## config.mk

```make
export PLATFORM = asap7
export DESIGN_NAME = hazard_fwd_ctrl
export DESIGN_NICKNAME = d
export VERILOG_FILES = /design/src/rtl/hazard_fwd_pkg.sv /design/src/rtl/fwd_port_sel.sv /design/src/rtl/hazard_fwd_ctrl.sv
export SDC_FILE = /design/constraint.sdc
export NUM_CORES = 1
export LEC_CHECK = 0
export ABC_AREA = 1
export BUFFER_PORTS_ARGS = -buffer_cell BUFx2_ASAP7_75t_R
export CAP_MARGIN = 20
export CORE_AREA = 1 1 16.6 16.8
export CORNER = TC
export CTS_BUF_LIST = BUFx8_ASAP7_75t_R
export DETAILED_ROUTE_END_ITERATION = 7
export DIE_AREA = 0 0 17.6 17.8
export GPL_ROUTABILITY_DRIVEN = 0
export PLACE_DENSITY = 0.82
export SLEW_MARGIN = 0
export SYNTH_ARGS = -nofsm -noshare
export SYNTH_HDL_FRONTEND = slang
export SYNTH_HIERARCHICAL = 1
export SYNTH_MINIMUM_KEEP_SIZE = 0
export SYNTH_SLANG_ARGS = --single-unit
```

## constraint.sdc

```tcl
# times in ps, capacitances in fF
create_clock -name clk -period 450 [get_ports clk]
set_input_delay 45 -clock clk [delete_from_list [all_inputs] [get_ports clk]]
set_output_delay 45 -clock clk [all_outputs]
set_load 1 [all_outputs]
```

## src/rtl/hazard_fwd_pkg.sv

```systemverilog
// Shared types and constants for the decode-stage hazard and forwarding control.
// Tag entries mirror the destination/latency of each in-flight producer.
package hazard_fwd_pkg;

  localparam int TW = 2;
  localparam int SW = 3;

  localparam logic [SW-1:0] FWD_SEL_RF = '0;

  typedef enum int {
    STG_E = 0,
    STG_M = 1,
    STG_W = 2
  } stg_e;

  typedef struct packed {
    logic          valid;
    logic [4:0]    dst;
    logic [TW-1:0] tnew;
  } tag_t;

  function automatic logic [TW-1:0] tnew_dec(
    input logic [TW-1:0] t
  );
    return (t == '0) ? t : t - 1'b1;
  endfunction

endpackage

```

## src/rtl/fwd_port_sel.sv

```systemverilog
// One decode read port: find the youngest producer of the source register
// and choose between forwarding, register file, or a stall.
module fwd_port_sel
  import hazard_fwd_pkg::*;
#(
  parameter int NUM_STG = 3,
  parameter int DW      = 32
) (
  input  logic [4:0]           addr,
  input  logic [TW-1:0]        tuse,
  input  tag_t [NUM_STG-1:0]   tags,
  input  logic [DW-1:0]        rf_rdata,
  input  logic [NUM_STG*DW-1:0] stg_data,
  output logic [SW-1:0]        sel,
  output logic [DW-1:0]        data,
  output logic                 stall
);

  logic hit;

  // Lowest index wins, so older producers of the same register are ignored.
  always_comb begin
    hit   = 1'b0;
    sel   = FWD_SEL_RF;
    data  = rf_rdata;
    stall = 1'b0;
    if (addr != 5'd0) begin
      for (int k = 0; k < NUM_STG; k++) begin
        if (!hit && tags[k].valid && tags[k].dst == addr) begin
          hit = 1'b1;
          if (tags[k].tnew == '0) begin
            sel  = SW'(k + 1);
            data = stg_data[k*DW +: DW];
          end else if (tags[k].tnew > tuse) begin
            stall = 1'b1;
          end
        end
      end
    end
  end

endmodule

```

## src/rtl/hazard_fwd_ctrl.sv

```systemverilog
// Hazard detection and operand forwarding for the decode stage.
// Define HAZARD_FWD_MD_BUSY_EN to build the mult/div busy counter.
module hazard_fwd_ctrl
  import hazard_fwd_pkg::*;
#(
  parameter int NUM_RP   = 2,
  parameter int NUM_STG  = 3,
  parameter int DW       = 32,
  parameter int MULT_CYC = 5,
  parameter int DIV_CYC  = 10
) (
  input  logic                   clk,
  input  logic                   reset,
  input  logic                   flush,
  input  logic                   id_valid,
  input  logic [NUM_RP*5-1:0]    id_src_addr,
  input  logic [NUM_RP*TW-1:0]   id_src_tuse,
  input  logic [4:0]             id_dst_addr,
  input  logic [TW-1:0]          id_tnew,
  input  logic                   id_is_md,
  input  logic                   md_start,
  input  logic                   md_is_div,
  input  logic [NUM_RP*DW-1:0]   rf_rdata,
  input  logic [NUM_STG*DW-1:0]  stg_data,
  output logic [NUM_RP*SW-1:0]   fwd_sel,
  output logic [NUM_RP*DW-1:0]   fwd_data,
  output logic                   stall,
  output logic                   md_busy
);

  tag_t [NUM_STG-1:0] tags;
  logic [NUM_RP-1:0]  port_stall;
  logic               md_stall;
  logic               load;

  assign stall = (|port_stall) || md_stall;
  assign load  = id_valid && !stall && (id_dst_addr != 5'd0);

  always_ff @(posedge clk or posedge reset) begin
    if (reset) begin
      tags <= '0;
    end else if (flush) begin
      tags <= '0;
    end else begin
      tags[STG_E] <= load ? tag_t'{1'b1, id_dst_addr, id_tnew} : '0;
      for (int k = 1; k < NUM_STG; k++) begin
        tags[k] <= tag_t'{tags[k-1].valid, tags[k-1].dst,
                          tnew_dec(tags[k-1].tnew)};
      end
    end
  end

  for (genvar p = 0; p < NUM_RP; p++) begin : g_port
    fwd_port_sel #(
      .NUM_STG(NUM_STG),
      .DW     (DW)
    ) u_sel (
      .addr    (id_src_addr[p*5 +: 5]),
      .tuse    (id_src_tuse[p*TW +: TW]),
      .tags    (tags),
      .rf_rdata(rf_rdata[p*DW +: DW]),
      .stg_data(stg_data),
      .sel     (fwd_sel[p*SW +: SW]),
      .data    (fwd_data[p*DW +: DW]),
      .stall   (port_stall[p])
    );
  end

`ifdef HAZARD_FWD_MD_BUSY_EN
  localparam int MAXC = (DIV_CYC > MULT_CYC) ? DIV_CYC : MULT_CYC;
  localparam int CW   = $clog2(MAXC + 1);

  logic [CW-1:0] md_cnt;

  // A start while the unit is still counting is dropped, not queued.
  always_ff @(posedge clk or posedge reset) begin
    if (reset) begin
      md_cnt <= '0;
    end else if (md_cnt != '0) begin
      md_cnt <= md_cnt - 1'b1;
    end else if (md_start) begin
      md_cnt <= md_is_div ? CW'(DIV_CYC) : CW'(MULT_CYC);
    end
  end

  assign md_busy  = (md_cnt != '0) || md_start;
  assign md_stall = id_is_md && md_busy;
`else
  localparam int MD_CYC_UNUSED = MULT_CYC + DIV_CYC;
  logic md_in_unused;

  assign md_in_unused = id_is_md ^ md_start ^ md_is_div;
  assign md_busy      = 1'b0;
  assign md_stall     = 1'b0;
`endif

endmodule

```

# Yosys cells after proc, flatten, opt, wreduce, memory -nomap -nowiden

Index checks and enable logic that the tools add are counted.

Add/sub/neg operators: 2
$lt $le $gt $ge: 6
Equal/unequal tests: 6
Muxes and demuxes: 59
Reduce and logical (&&, ||, !) cells: 24

Operators by type and width:

| kind                                             | count |
|---|---|
| two-way mux 32 bit                               | 14 |
| two-way mux 3 bit                                | 12 |
| == test 5 bit                                    | 6 |
| two-way mux 1 bit                                | 29 |
| two-way mux 24 bit                               | 1 |
| nonzero test 5 bit                               | 3 |
| greater-than comparator 2 bit                    | 6 |
| logical AND 1 bit                                | 12 |
| two-way mux 8 bit                                | 1 |
| zero test 2 bit                                  | 3 |
| zero test 1 bit                                  | 5 |
| two-way mux 2 bit                                | 2 |
| subtractor 2 x 1 -> 2 bit, second input constant | 2 |
| OR reduction 2 bit                               | 1 |

Register bits after elaboration: 24
Output and inout port bits: 72
Logic and storage cells: 106

# Depth between registers and ports, before layout

Gate-level depths: netlist of run 1.

Depth in word-level cells: 20
Gate-level depth with buffers: 14

# Hierarchy

Netlist of run 1, hierarchy kept.

Modules (own cells, without submodules):

| module          | instances | cells an instance | area an instance (µm²) | seq. area each (µm²) |
|---|---|---|---|---|
| fwd_port_sel    | 2         | 548               | 61.426                 | 0.000 |
| hazard_fwd_ctrl | 1         | 87                | 13.647                 | 9.098 |

# Least setup slack after synthesis of run 1

OpenSTA, ideal clock, no wires.

Kind: register to output
From: register, netlist name tags[2]
To: output stall
Arrival time: 304.4 ps
Setup slack: 100.6 ps
Stages on the path, launching flop included: 11
Path buffers: 1
Path through: DFFASRHQNx1 -> INVx1 -> XNOR2x2 -> NAND2x2 -> NOR3x2 -> NOR2x2 -> BUFx3 -> AOI22x1 -> AOI21x1 -> NOR2x2 -> INVx1

Cells in the longest elaborated chain, start to end: 15
Elaborated cells between the ends (all ways): 41

Ends and longest elaborated chain:

| item                            | RTL line              | RTL |
|---|---|---|
| == test 5 bit (*)               | fwd_port_sel.sv:29    | `if (!hit && tags[k].valid && tags[k].dst == addr) begin` |
| logical AND 1 bit (*)           | fwd_port_sel.sv:29    |  |
| two-way mux 1 bit               | fwd_port_sel.sv:29    |  |
| two-way mux 1 bit               | fwd_port_sel.sv:27    | `if (addr != 5'd0) begin` |
| zero test 1 bit                 | fwd_port_sel.sv:29    |  |
| logical AND 1 bit (2 in series) | fwd_port_sel.sv:29    |  |
| two-way mux 1 bit               | fwd_port_sel.sv:29    |  |
| two-way mux 1 bit               | fwd_port_sel.sv:27    |  |
| zero test 1 bit                 | fwd_port_sel.sv:29    |  |
| logical AND 1 bit (2 in series) | fwd_port_sel.sv:29    |  |
| two-way mux 1 bit (*)           | fwd_port_sel.sv:29    |  |
| two-way mux 1 bit (*)           | fwd_port_sel.sv:27    |  |
| net port_stall[0]               | hazard_fwd_ctrl.sv:32 | `logic [NUM_RP-1:0] port_stall;` |
| OR reduction 2 bit (*)          | hazard_fwd_ctrl.sv:36 | `assign stall = (\|port_stall) \|\| md_stall;` |
| end: declaration                | hazard_fwd_ctrl.sv:27 | `output logic stall,` |

Mark *: on every way through the listed nets, which the timed path passes. The rest lies on a longest branch. The select of a mux whose other input is x is not followed.

# Worst setup path after layout of run 1

From: register, netlist name tags[1]
To: output fwd_data[12]

Cells in the longest elaborated chain, start to end: 8

Ends and longest elaborated chain:

| item                   | RTL line              | RTL |
|---|---|---|
| zero test 2 bit (*)    | fwd_port_sel.sv:31    | `if (tags[k].tnew == '0) begin` |
| two-way mux 32 bit (*) | fwd_port_sel.sv:31    |  |
| two-way mux 32 bit (*) | fwd_port_sel.sv:29    |  |
| two-way mux 32 bit     | fwd_port_sel.sv:31    |  |
| two-way mux 32 bit (*) | fwd_port_sel.sv:29    |  |
| two-way mux 32 bit     | fwd_port_sel.sv:31    |  |
| two-way mux 32 bit (*) | fwd_port_sel.sv:29    |  |
| two-way mux 32 bit (*) | fwd_port_sel.sv:27    |  |
| end: declaration       | hazard_fwd_ctrl.sv:26 | `output logic [NUM_RP*DW-1:0] fwd_data,` |

Every way passes the cells marked *; elsewhere a longest branch is shown, timed or not.

==> impl_metrics.yaml, run 1 <==
clock_tree:
  cts_root_buffer: "BUFx8"
  clk_pin_slew_worst_paths_ps: 16
  hold_buffers: 0
  cts_tree: "built"
  clk_latency_ps: 45
  cts_buffers: 3
  cts-htree-levels: 1
  numClockSinks: 24
  clk_path_buf_depth: 2
route:
  wl_um: 3430
  drc: 0
  dr.first_iter.drc_count: 111
  ant_nets: 0
  vias: 10900
  top_layer: "M5"
  m2_length_um: 1170
  wire_per_inst_um: 2.23
  wl_m3_um: 1710
  wl_m4_um: 400
  avgViaCountPerCell: 7.11
  firstDrtPassIters: 3
critical_path:
  path_class: "flop to output pin"
  end_kind: "output pin"
  crit_fanout: 65
  r2r_start: "tags[13]"
  r2r_cells: 14
  crit_required_ps: 405
  crit_path_start: "tags[1]"
  r2r_setup_slack_ps: 109
  start_kind: "flop"
  reg2reg_to: "tags[1]"
  crit_path_end: "fwd_data[12]"
  crit_arrival_ps: 445
cells_and_area:
  biggestRegsByFlops: "tags: 24 flops"
  largest_reg_flops: 24
  final_common_cell: "AOI21x1"
  fin_cells: 1539
  final_nets: 1613
  drive_gt1_frac: 0.318
  layout_common_cells: "AOI21x1 (263), BUFx2 (253), NOR2x1 (226)"
  num_antenna_cells: 0
  design_area_um2: 157
  postLayoutCoreUtil: 0.645
  top_register: "tags"
  area_delta_synth_final_pct: 15.0
sta:
  finalCritPeriodShare: 1.09
  setup_viol: 20
  max_freq_ghz: 2.04
  whs_ps: 15.8
  fin_skew_ps: 2.13
  period_minus_slack_ps: 490
  drv_slew: 0
  hold_viol: 0
  timing.final.ws_setup_ps: -39.5
  finalSetupTns_ps: -472
  tightest_slew_ps: 275
  relSlewSlack: 0.142
place:
  placedInstanceArea_um2: 155
  port_buffers: 253
  placed_cells: 1521
  post-dp-hpwl_um: 2700
  place_ws_ps: 45.9
floorplanning:
  coreArea_um2: 244
  die_h_um: 17.8
  initial_utilization: 0.560
  core.rowCount: 58
  io_pins: 260
  dieArea_um2: 313
  fp.dieW_um: 17.6
synth:
  synth.avg_cell_area_um2: 0.115
  synthXorXnorAreaFrac: 0.0558
  ys.warnings.count: 34
  synth-adder-area-share: 0.00577
  postSynthCellCount: 1183
  syn_area_um2: 136
  synth-compound-area-share: 0.233
  seq_area_frac_synth: 0.0667
  synth_cell_types: 30
  synth_comb_area_leader: "simple AND/OR/NAND/NOR gates"
  synth_seq_cells: 24
  synth-simple-area-share: 0.509
min_path:
  hold_class: "input pin to flop"
global_route:
  grt_usage: 0.132
  grt_pass1_vias: 10700
  grt_max_degree: 66
  grt_pass1_wl_um: 5350
  overflow: 0
job:
  maxCapViolCount: 0
power_and_ir_drop:
  power_density_mw_per_mm2: 2050
  peakVddDrop_mv: 1.66
  power_mw: 0.322
  leakage_nw: 119
outcome:
  status: "finished with violations"
  violations: "negative setup slack"
-- report_power, final --
part / switching (mW) / internal [mW] / total (mW) / leakage (nW)
Clock: 0.0175 / 0.0228 / 0.0403 / 0.716
Combinational: 0.151 / 0.0899 / 0.241 / 114
Sequential: 0.00110 / 0.0394 / 0.0405 / 3.52
Total: 0.169 / 0.152 / 0.322 / 119
-- worst min-delay path by stage --
| stage | from | endpoint | slack [ps] | depth (start not counted) |
|---|---|---|---|---|
| after CTS | id_tnew[0] | tags[0] | 17 | 3 |
| final | id_tnew[0] | tags[0] | 16 | 3 |
| after global placement | tags[5] | tags[13] | 55 | 1 |
| after global routing | id_tnew[0] | tags[0] | 15 | 3 |
| after detailed placement | tags[5] | tags[13] | 55 | 1 |
| after floorplan | flush | tags[21] | 40 | 1 |
-- metal layers --
metal,vias up,GRT usage
M1,4190,-
M2,5873,0.303
M3,736,0.277
M4,146,0.0258
M5,0,0.0314
M6,0,0
M7,-,0
-- worst max-delay path, stage by stage (launching register included) --
cell	delay (ps)
DFFASRHQNx1	55
INVx1	28
NOR2x1	18
BUFx8	39
NOR2x1	40
AOI21x1	23
NOR3x1	26
NOR2x1	21
NAND2x2	11
NAND3x1	14
AOI21x1	14
BUFx2	22
-- kinds of logic (layout without fill, tap and decap cells) --
family                     Yosys count  count (layout)
and+or+nand+nor                    552             552
buffers and inverters              280             497
AOI/OAI and AO/OA                  271             271
xor gates and xnor gates            46              46
DFF                                 24              24
adders and majority gates            6               6
other                                4              27
-- cell usage after synthesis (all sizes together) --
| master | count | area, um2 |
|---|---|---|
| AND3 | 11 | 0.962 |
| AOI21 | 263 | 30.7 |
| AOI211 | 2 | 0.350 |
| AOI22 | 2 | 0.292 |
| BUF | 96 | 9.46 |
| DFFASRHQN | 24 | 9.10 |
| INV | 184 | 8.08 |
| MAJ | 6 | 0.787 |
| NAND2 | 83 | 11.1 |
| NAND3 | 138 | 22.9 |
| NOR2 | 247 | 22.7 |
| NOR3 | 69 | 11.6 |
| OA21 | 2 | 0.204 |
| OAI21 | 2 | 0.233 |
| OR3 | 4 | 0.350 |
| TIEHI | 1 | 0.0437 |
| TIELO | 3 | 0.131 |
| XNOR2 | 18 | 3.06 |
| XOR2 | 28 | 4.55 |
-- timing repair --
item	in CTS	in global routing
setup buffers	2	13
resized for setup	1	10
endpoints found under the hold margin	0	0
gates cloned	0	0
setup endpoints to repair	19	66
pin swaps	1	4
-- area by class of cell --
cell class | instances | area, um2
Sequential cell | 24 | 9.10
Timing Repair Buffer | 310 | 24.9
Clock buffer | 3 | 0.525
Inverter | 184 | 8.12
Tie cell | 27 | 1.18
Tap cell | 116 | 3.38
Fill cell | 1358 | 86.5
Multi-Input combinational cell | 875 | 110
(Power assumes the default switching activity.)
==> inputs of run 2 (changes only) <==
--- a/config.mk
+++ b/config.mk
@@ -8,13 +8,13 @@
 export ABC_AREA = 1
 export BUFFER_PORTS_ARGS = -buffer_cell BUFx2_ASAP7_75t_R
 export CAP_MARGIN = 20
-export CORE_AREA = 1 1 16.6 16.8
+export CORE_AREA = 1 1 16.1 16.3
 export CORNER = TC
 export CTS_BUF_LIST = BUFx8_ASAP7_75t_R
 export DETAILED_ROUTE_END_ITERATION = 7
-export DIE_AREA = 0 0 17.6 17.8
+export DIE_AREA = 0 0 17.1 17.3
 export GPL_ROUTABILITY_DRIVEN = 0
-export PLACE_DENSITY = 0.82
+export PLACE_DENSITY = 0.86
 export SLEW_MARGIN = 0
 export SYNTH_ARGS = -nofsm -noshare
 export SYNTH_HDL_FRONTEND = slang
==> constraint.sdc (replaced) <==
# times in ps, capacitances in fF
create_clock -name clk -period 620 [get_ports clk]
set_input_delay 62 -clock clk [delete_from_list [all_inputs] [get_ports clk]]
set_output_delay 62 -clock clk [all_outputs]
set_load 1 [all_outputs]
==> run 2 against run 1 <==
The flow now finishes without violations; wire length decreased by 2.5%; clock power decreased by 28%; non-clock buffer count decreased by 36; utilization increased by 2.5 points; final cell count decreased by 2.6%; die area decreased by 5.6%; largest power group unchanged; sequential power decreased by 27%; power decreased by 28%; sequential cell count unchanged.
==> impl_metrics.yaml, run 2 (synthesis gave the netlist of run 1 again) <==
place:
  port_buffers: 253
  place_ws_ps: 148
  post-dp-hpwl_um: 2520
clock_tree:
  hold_buffers: 0
  clk_path_buf_depth: 2
  clk_pin_slew_worst_paths_ps: 16
  cts-htree-levels: 1
  cts_setup_buffers: 0
  cts_tree: "built"
  cts_resized: 0
  cts_root_buffer: "BUFx8"
  clk_latency_ps: 46
  numClockSinks: 24
  cts_buffers: 3
sta:
  timing.final.ws_setup_ps: 94.4
  fin_skew_ps: 2.66
  relSlewSlack: 0.165
  rsz0062_at_grt: "false"
  period_minus_slack_ps: 526
  finalCritPeriodShare: 0.848
  drv_slew: 0
  max_freq_ghz: 1.90
  tightest_slew_ps: 267
  setup_viol: 0
  hold_viol: 0
  finalSetupTns_ps: 0
cells_and_area:
  drive_gt1_frac: 0.296
  layout_common_cells: "AOI21x1 (263), BUFx2 (253), NOR2x1 (229)"
  final_nets: 1577
  largest_reg_flops: 24
  num_antenna_cells: 0
  area_delta_synth_final_pct: 11.8
  final_common_cell: "AOI21x1"
  top_register: "tags"
  biggestRegsByFlops: "tags: 24 flops"
route:
  wl_m3_um: 1710
  drc: 0
  wl_um: 3340
  wl_m4_um: 347
  m2_length_um: 1140
  ant_nets: 0
  firstDrtPassIters: 4
  avgViaCountPerCell: 7.23
  dr.first_iter.drc_count: 107
  vias: 10800
  wire_per_inst_um: 2.23
critical_path:
  path_class: "flop to output pin"
  crit_fanout: 22
  cp_common_cell: "NOR2x1"
  crit_buf_inv: 3
  cp_slowest_stage_delay_ps: 115
  crit_path_top_delay_cell: "NOR2x1"
  path_cells: "INVx1 -> NOR2x1 -> BUFx6f -> NOR2x1 -> AOI21x1 -> NOR3x1 -> NOR2x1 -> NAND2x2 -> NAND3x1 -> AOI21x1 -> BUFx2"
  end_kind: "output pin"
  crit_family: "simple AND/OR/NAND/NOR gates"
  crit_required_ps: 558
  crit_arrival_ps: 464
  start_kind: "flop"
power_and_ir_drop:
  leakage_nw: 108
  p_switching_mw: 0.122
  intPower_mw: 0.109
  power_density_mw_per_mm2: 1510
  combPwrFrac: 0.747
  peakVddDrop_mv: 1.05
  switching_share: 0.529
  p_seq_frac: 0.127
  p_clk_frac: 0.126
floorplanning:
  initial_utilization: 0.599
  io_pins: 260
  dieArea_um2: 296
  die_h_um: 17.3
  fp.dieW_um: 17.1
  coreArea_um2: 228
  core.rowCount: 56
job:
  maxCapViolCount: 0
outcome:
  status: "complete, no violations"
min_path:
  hold_class: "input pin to flop"
global_route:
  grt_usage: 0.136
  overflow: 0
  grt_max_degree: 66
  grt_pass1_wl_um: 5270
  grt_pass1_vias: 10600
-- run 2: worst reg2reg max path, stage by stage, from the launching register on --
cell and delay [ps]:
DFFASRHQNx1 66, INVx1 33, XNOR2x2 46, NAND2x2 18, NOR3x2 26, NOR2x2 66, AOI22x1 27, AOI21x1 21
NOR2x2 34, NAND2x2 27, AOI211x1 15
-- run 2: power groups by stage --
| stage | Clock, mW | Sequential, mW | Combinational, mW |
|---|---|---|---|
| finish | 0.0291 | 0.0294 | 0.173 |
| global route | 0.0306 | 0.0294 | 0.180 |
| CTS | 0.0296 | 0.0294 | 0.172 |
| detailed placement | 0 | 0.0300 | 0.172 |
| global placement | 0 | 0.0300 | 0.170 |
| floorplan | 0 | 0.0299 | 0.126 |
-- run 2: final timing paths --
| check | to | cells after the start | slack [ps] | from |
|---|---|---|---|---|
| setup / recovery | fwd_data[20] | 11 | 94 | tags[1] |
| hold / removal | tags[1] | 3 | 33 | id_tnew[1] |
| setup reg to reg | tags[0] | 10 | 234 | tags[2] |
| hold reg to reg | tags[13] | 1 | 56 | tags[5] |
| max in group asynchronous | tags[18] | 2 | 521 | reset |
| min in group asynchronous | tags[1] | 2 | 64 | reset |
-- run 2: area by class of cell --
class | count | area [um2]
well taps | 112 | 3.27
clock buffers | 3 | 0.525
repair buffers | 274 | 20.8
multi-input cells | 875 | 110
flip-flops and latches | 24 | 9.10
inverters | 184 | 8.08
tie cells | 27 | 1.18
fillers | 1198 | 75.2
-- run 2: through the flow --
step           cells  total power, mW  utilization  area [um2]  hold slack (ps)
6_report        1499            0.231        0.670         153             32.8
5_1_grt         1499            0.240        0.670         153             34.0
4_1_cts         1499            0.231        0.670         153             33.6
3_5_place_dp    1496            0.202        0.668         152             56.0
3_3_place_gp    1496            0.200        0.668         152             56.4
2_1_floorplan   1206            0.156            -         138             53.4
-- run 2: routing by layer --
| layer | vias up | part of all wire | track usage |
|---|---|---|---|
| M2 | 5828 | 0.34 | 0.294 |
| M5 | 2 | 0.043 | 0.0312 |
| M1 | 4114 | - | - |
| M6 | 0 | 0 | 0 |
| M4 | 155 | 0.10 | 0.0288 |
| M3 | 740 | 0.51 | 0.298 |
| M7 | - | 0 | 0 |
==> inputs of run 3 (changes only) <==
--- a/config.mk
+++ b/config.mk
@@ -8,13 +8,13 @@
 export ABC_AREA = 1
 export BUFFER_PORTS_ARGS = -buffer_cell BUFx2_ASAP7_75t_R
 export CAP_MARGIN = 20
-export CORE_AREA = 1 1 16.1 16.3
+export CORE_AREA = 1 1 17.4 17.6
 export CORNER = TC
 export CTS_BUF_LIST = BUFx8_ASAP7_75t_R
 export DETAILED_ROUTE_END_ITERATION = 7
-export DIE_AREA = 0 0 17.1 17.3
+export DIE_AREA = 0 0 18.4 18.6
 export GPL_ROUTABILITY_DRIVEN = 0
-export PLACE_DENSITY = 0.86
+export PLACE_DENSITY = 0.77
 export SLEW_MARGIN = 0
 export SYNTH_ARGS = -nofsm -noshare
 export SYNTH_HDL_FRONTEND = slang
==> constraint.sdc (replaced) <==
# times in ps, capacitances in fF
create_clock -name clk -period 470 [get_ports clk]
set_input_delay 47 -clock clk [delete_from_list [all_inputs] [get_ports clk]]
set_output_delay 47 -clock clk [all_outputs]
set_load 1 [all_outputs]
==> run 3 against run 2 <==
Utilization down 9.2 points; clock power up 44%; die area up 16%; worst setup slack worse by 89 ps; largest cell class unchanged; critical path depth unchanged; global-route usage down 1.7 points; register-to-register slack worse by 140 ps; clock-buffer cell count unchanged; hold slack worse by 16 ps; wire length up 1.8%.
==> impl_metrics.yaml, run 3 (synthesis gave the netlist of run 1 again) <==
outcome:
  status: "complete, no violations"
job:
  maxCapViolCount: 0
clock_tree:
  cts_root_buffer: "BUFx8"
  clk_path_buf_depth: 2
  hold_buffers: 0
  cts_tree: "built"
  numClockSinks: 24
  cts_buffers: 3
  clk_latency_ps: 46
  cts-htree-levels: 1
  clk_pin_slew_worst_paths_ps: 17
sta:
  timing.final.ws_setup_ps: 5.14
  setup_viol: 0
  relSlewSlack: 0.306
  max_freq_ghz: 2.15
  finalCritPeriodShare: 0.989
  finalSetupTns_ps: 0
  hold_viol: 0
  drv_slew: 0
  fin_skew_ps: 1.87
  tightest_slew_ps: 222
  rsz0062_at_grt: "false"
  period_minus_slack_ps: 465
min_path:
  worstHoldEndpoint: "tags[1]"
  hold_class: "input pin to flop"
  worstHoldStart: "id_tnew[1]"
  whs_path_depth: 3
route:
  drc: 0
  ant_nets: 0
  firstDrtPassIters: 6
  vias: 10900
  dr.first_iter.drc_count: 95
  wire_per_inst_um: 2.22
  wl_um: 3400
  avgViaCountPerCell: 7.11
floorplanning:
  dieArea_um2: 342
  core.rowCount: 61
  coreArea_um2: 269
  initial_utilization: 0.507
  io_pins: 260
  die_h_um: 18.6
  fp.dieW_um: 18.4
critical_path:
  path_class: "flop to output pin"
  crit_required_ps: 423
  crit_fanout: 65
  r2r_start: "tags[4]"
  r2r_cells: 11
  crit_arrival_ps: 418
  r2r_setup_slack_ps: 97
  reg2reg_to: "tags[0]"
  end_kind: "output pin"
  start_kind: "flop"
power_and_ir_drop:
  peakVddDrop_mv: 1.58
  leakage_nw: 115
  power_density_mw_per_mm2: 1990
global_route:
  overflow: 0
  grt_max_degree: 66
  grt_pass1_vias: 10400
  grt_pass1_wl_um: 5280
  grt_usage: 0.119
place:
  placed_cells: 1525
  place_ws_ps: 55.1
  port_buffers: 253
  post-dp-hpwl_um: 2680
  placedInstanceArea_um2: 154
cells_and_area:
  fillCellCount: 1577
  fin_cells: 1534
  top_register: "tags"
  postLayoutCoreUtil: 0.578
  design_area_um2: 156
  area_delta_synth_final_pct: 14.0
  layout_common_cells: "AOI21x1 (263), BUFx2 (253), NOR2x1 (229)"
  largest_reg_flops: 24
  final_nets: 1601
  drive_gt1_frac: 0.308
  biggestRegsByFlops: "tags: 24 flops"
  final_common_cell: "AOI21x1"
  num_antenna_cells: 0
-- run 3: cell types whose count changed in the layout (fill, tap and decap cells not counted), sizes merged --
cell	before	now
INV	184	185
BUF	277	301
-- run 3: power by group --
group | leakage [nW] | total [mW] | switching [mW] | internal [mW]
sequential | 3.52 | 0.0387 | 0.000993 | 0.0377
clock | 0.793 | 0.0418 | 0.0191 | 0.0227
combinational | 111 | 0.229 | 0.144 | 0.0854
total | 115 | 0.310 | 0.164 | 0.146
-- run 3: timing repair --
item,CTS,global route
resized for setup,0,8
setup buffers,0,5
setup endpoints to repair,0,28
-- run 3: layout make-up --
class | instances | area, um2 | share of cell area
tie cells | 27 | 1.18 | 0.00759
well taps | 122 | 3.56 | 0.0229
clock inverters | 1 | 0.0729 | 0.000468
flip-flops and latches | 24 | 9.10 | 0.0584
repair buffers | 298 | 23.5 | 0.151
inverters | 184 | 8.08 | 0.0519
multi-input cells | 875 | 110 | 0.705
clock buffers | 3 | 0.525 | 0.00337
-- run 3: worst max-delay path: stages (launching register included) --
cell and delay [ps]:
DFFASRHQNx1 60, INVx1 25, NOR2x1 19, BUFx10 32, NOR2x1 37, AOI21x1 23
NOR3x1 25, NOR2x1 17, NAND2x1 13, NAND3x1 17, AOI21x1 12, BUFx2 22
-- run 3: worst max path at each step --
stage	startpoint	end	slack, ps
global placement	tags[13]	fwd_data[32]	60
floorplan	tags[2]	stall	119
global route	tags[13]	fwd_data[25]	0.4
detailed placement	tags[13]	fwd_data[32]	55
finish	tags[0]	fwd_data[63]	5
CTS	tags[13]	fwd_data[32]	3
-- run 3: per-layer routing --
layer	share of wire	vias to the layer above	wire length (um)	GRT usage
M7	0	-	0	0
M6	0	0	0	0
M4	0.11	147	368	0.0281
M3	0.50	743	1710	0.259
M1	-	4162	-	-
M5	0.036	0	122	0.0222
M2	0.35	5849	1200	0.263
-- run 3: stage by stage --
step	hold WS, ps	power [mW]
floorplan	42.3	0.206
CTS	16.6	0.310
global placement	55.7	0.266
global route	17.4	0.322
detailed placement	56.7	0.268
finish	16.3	0.310
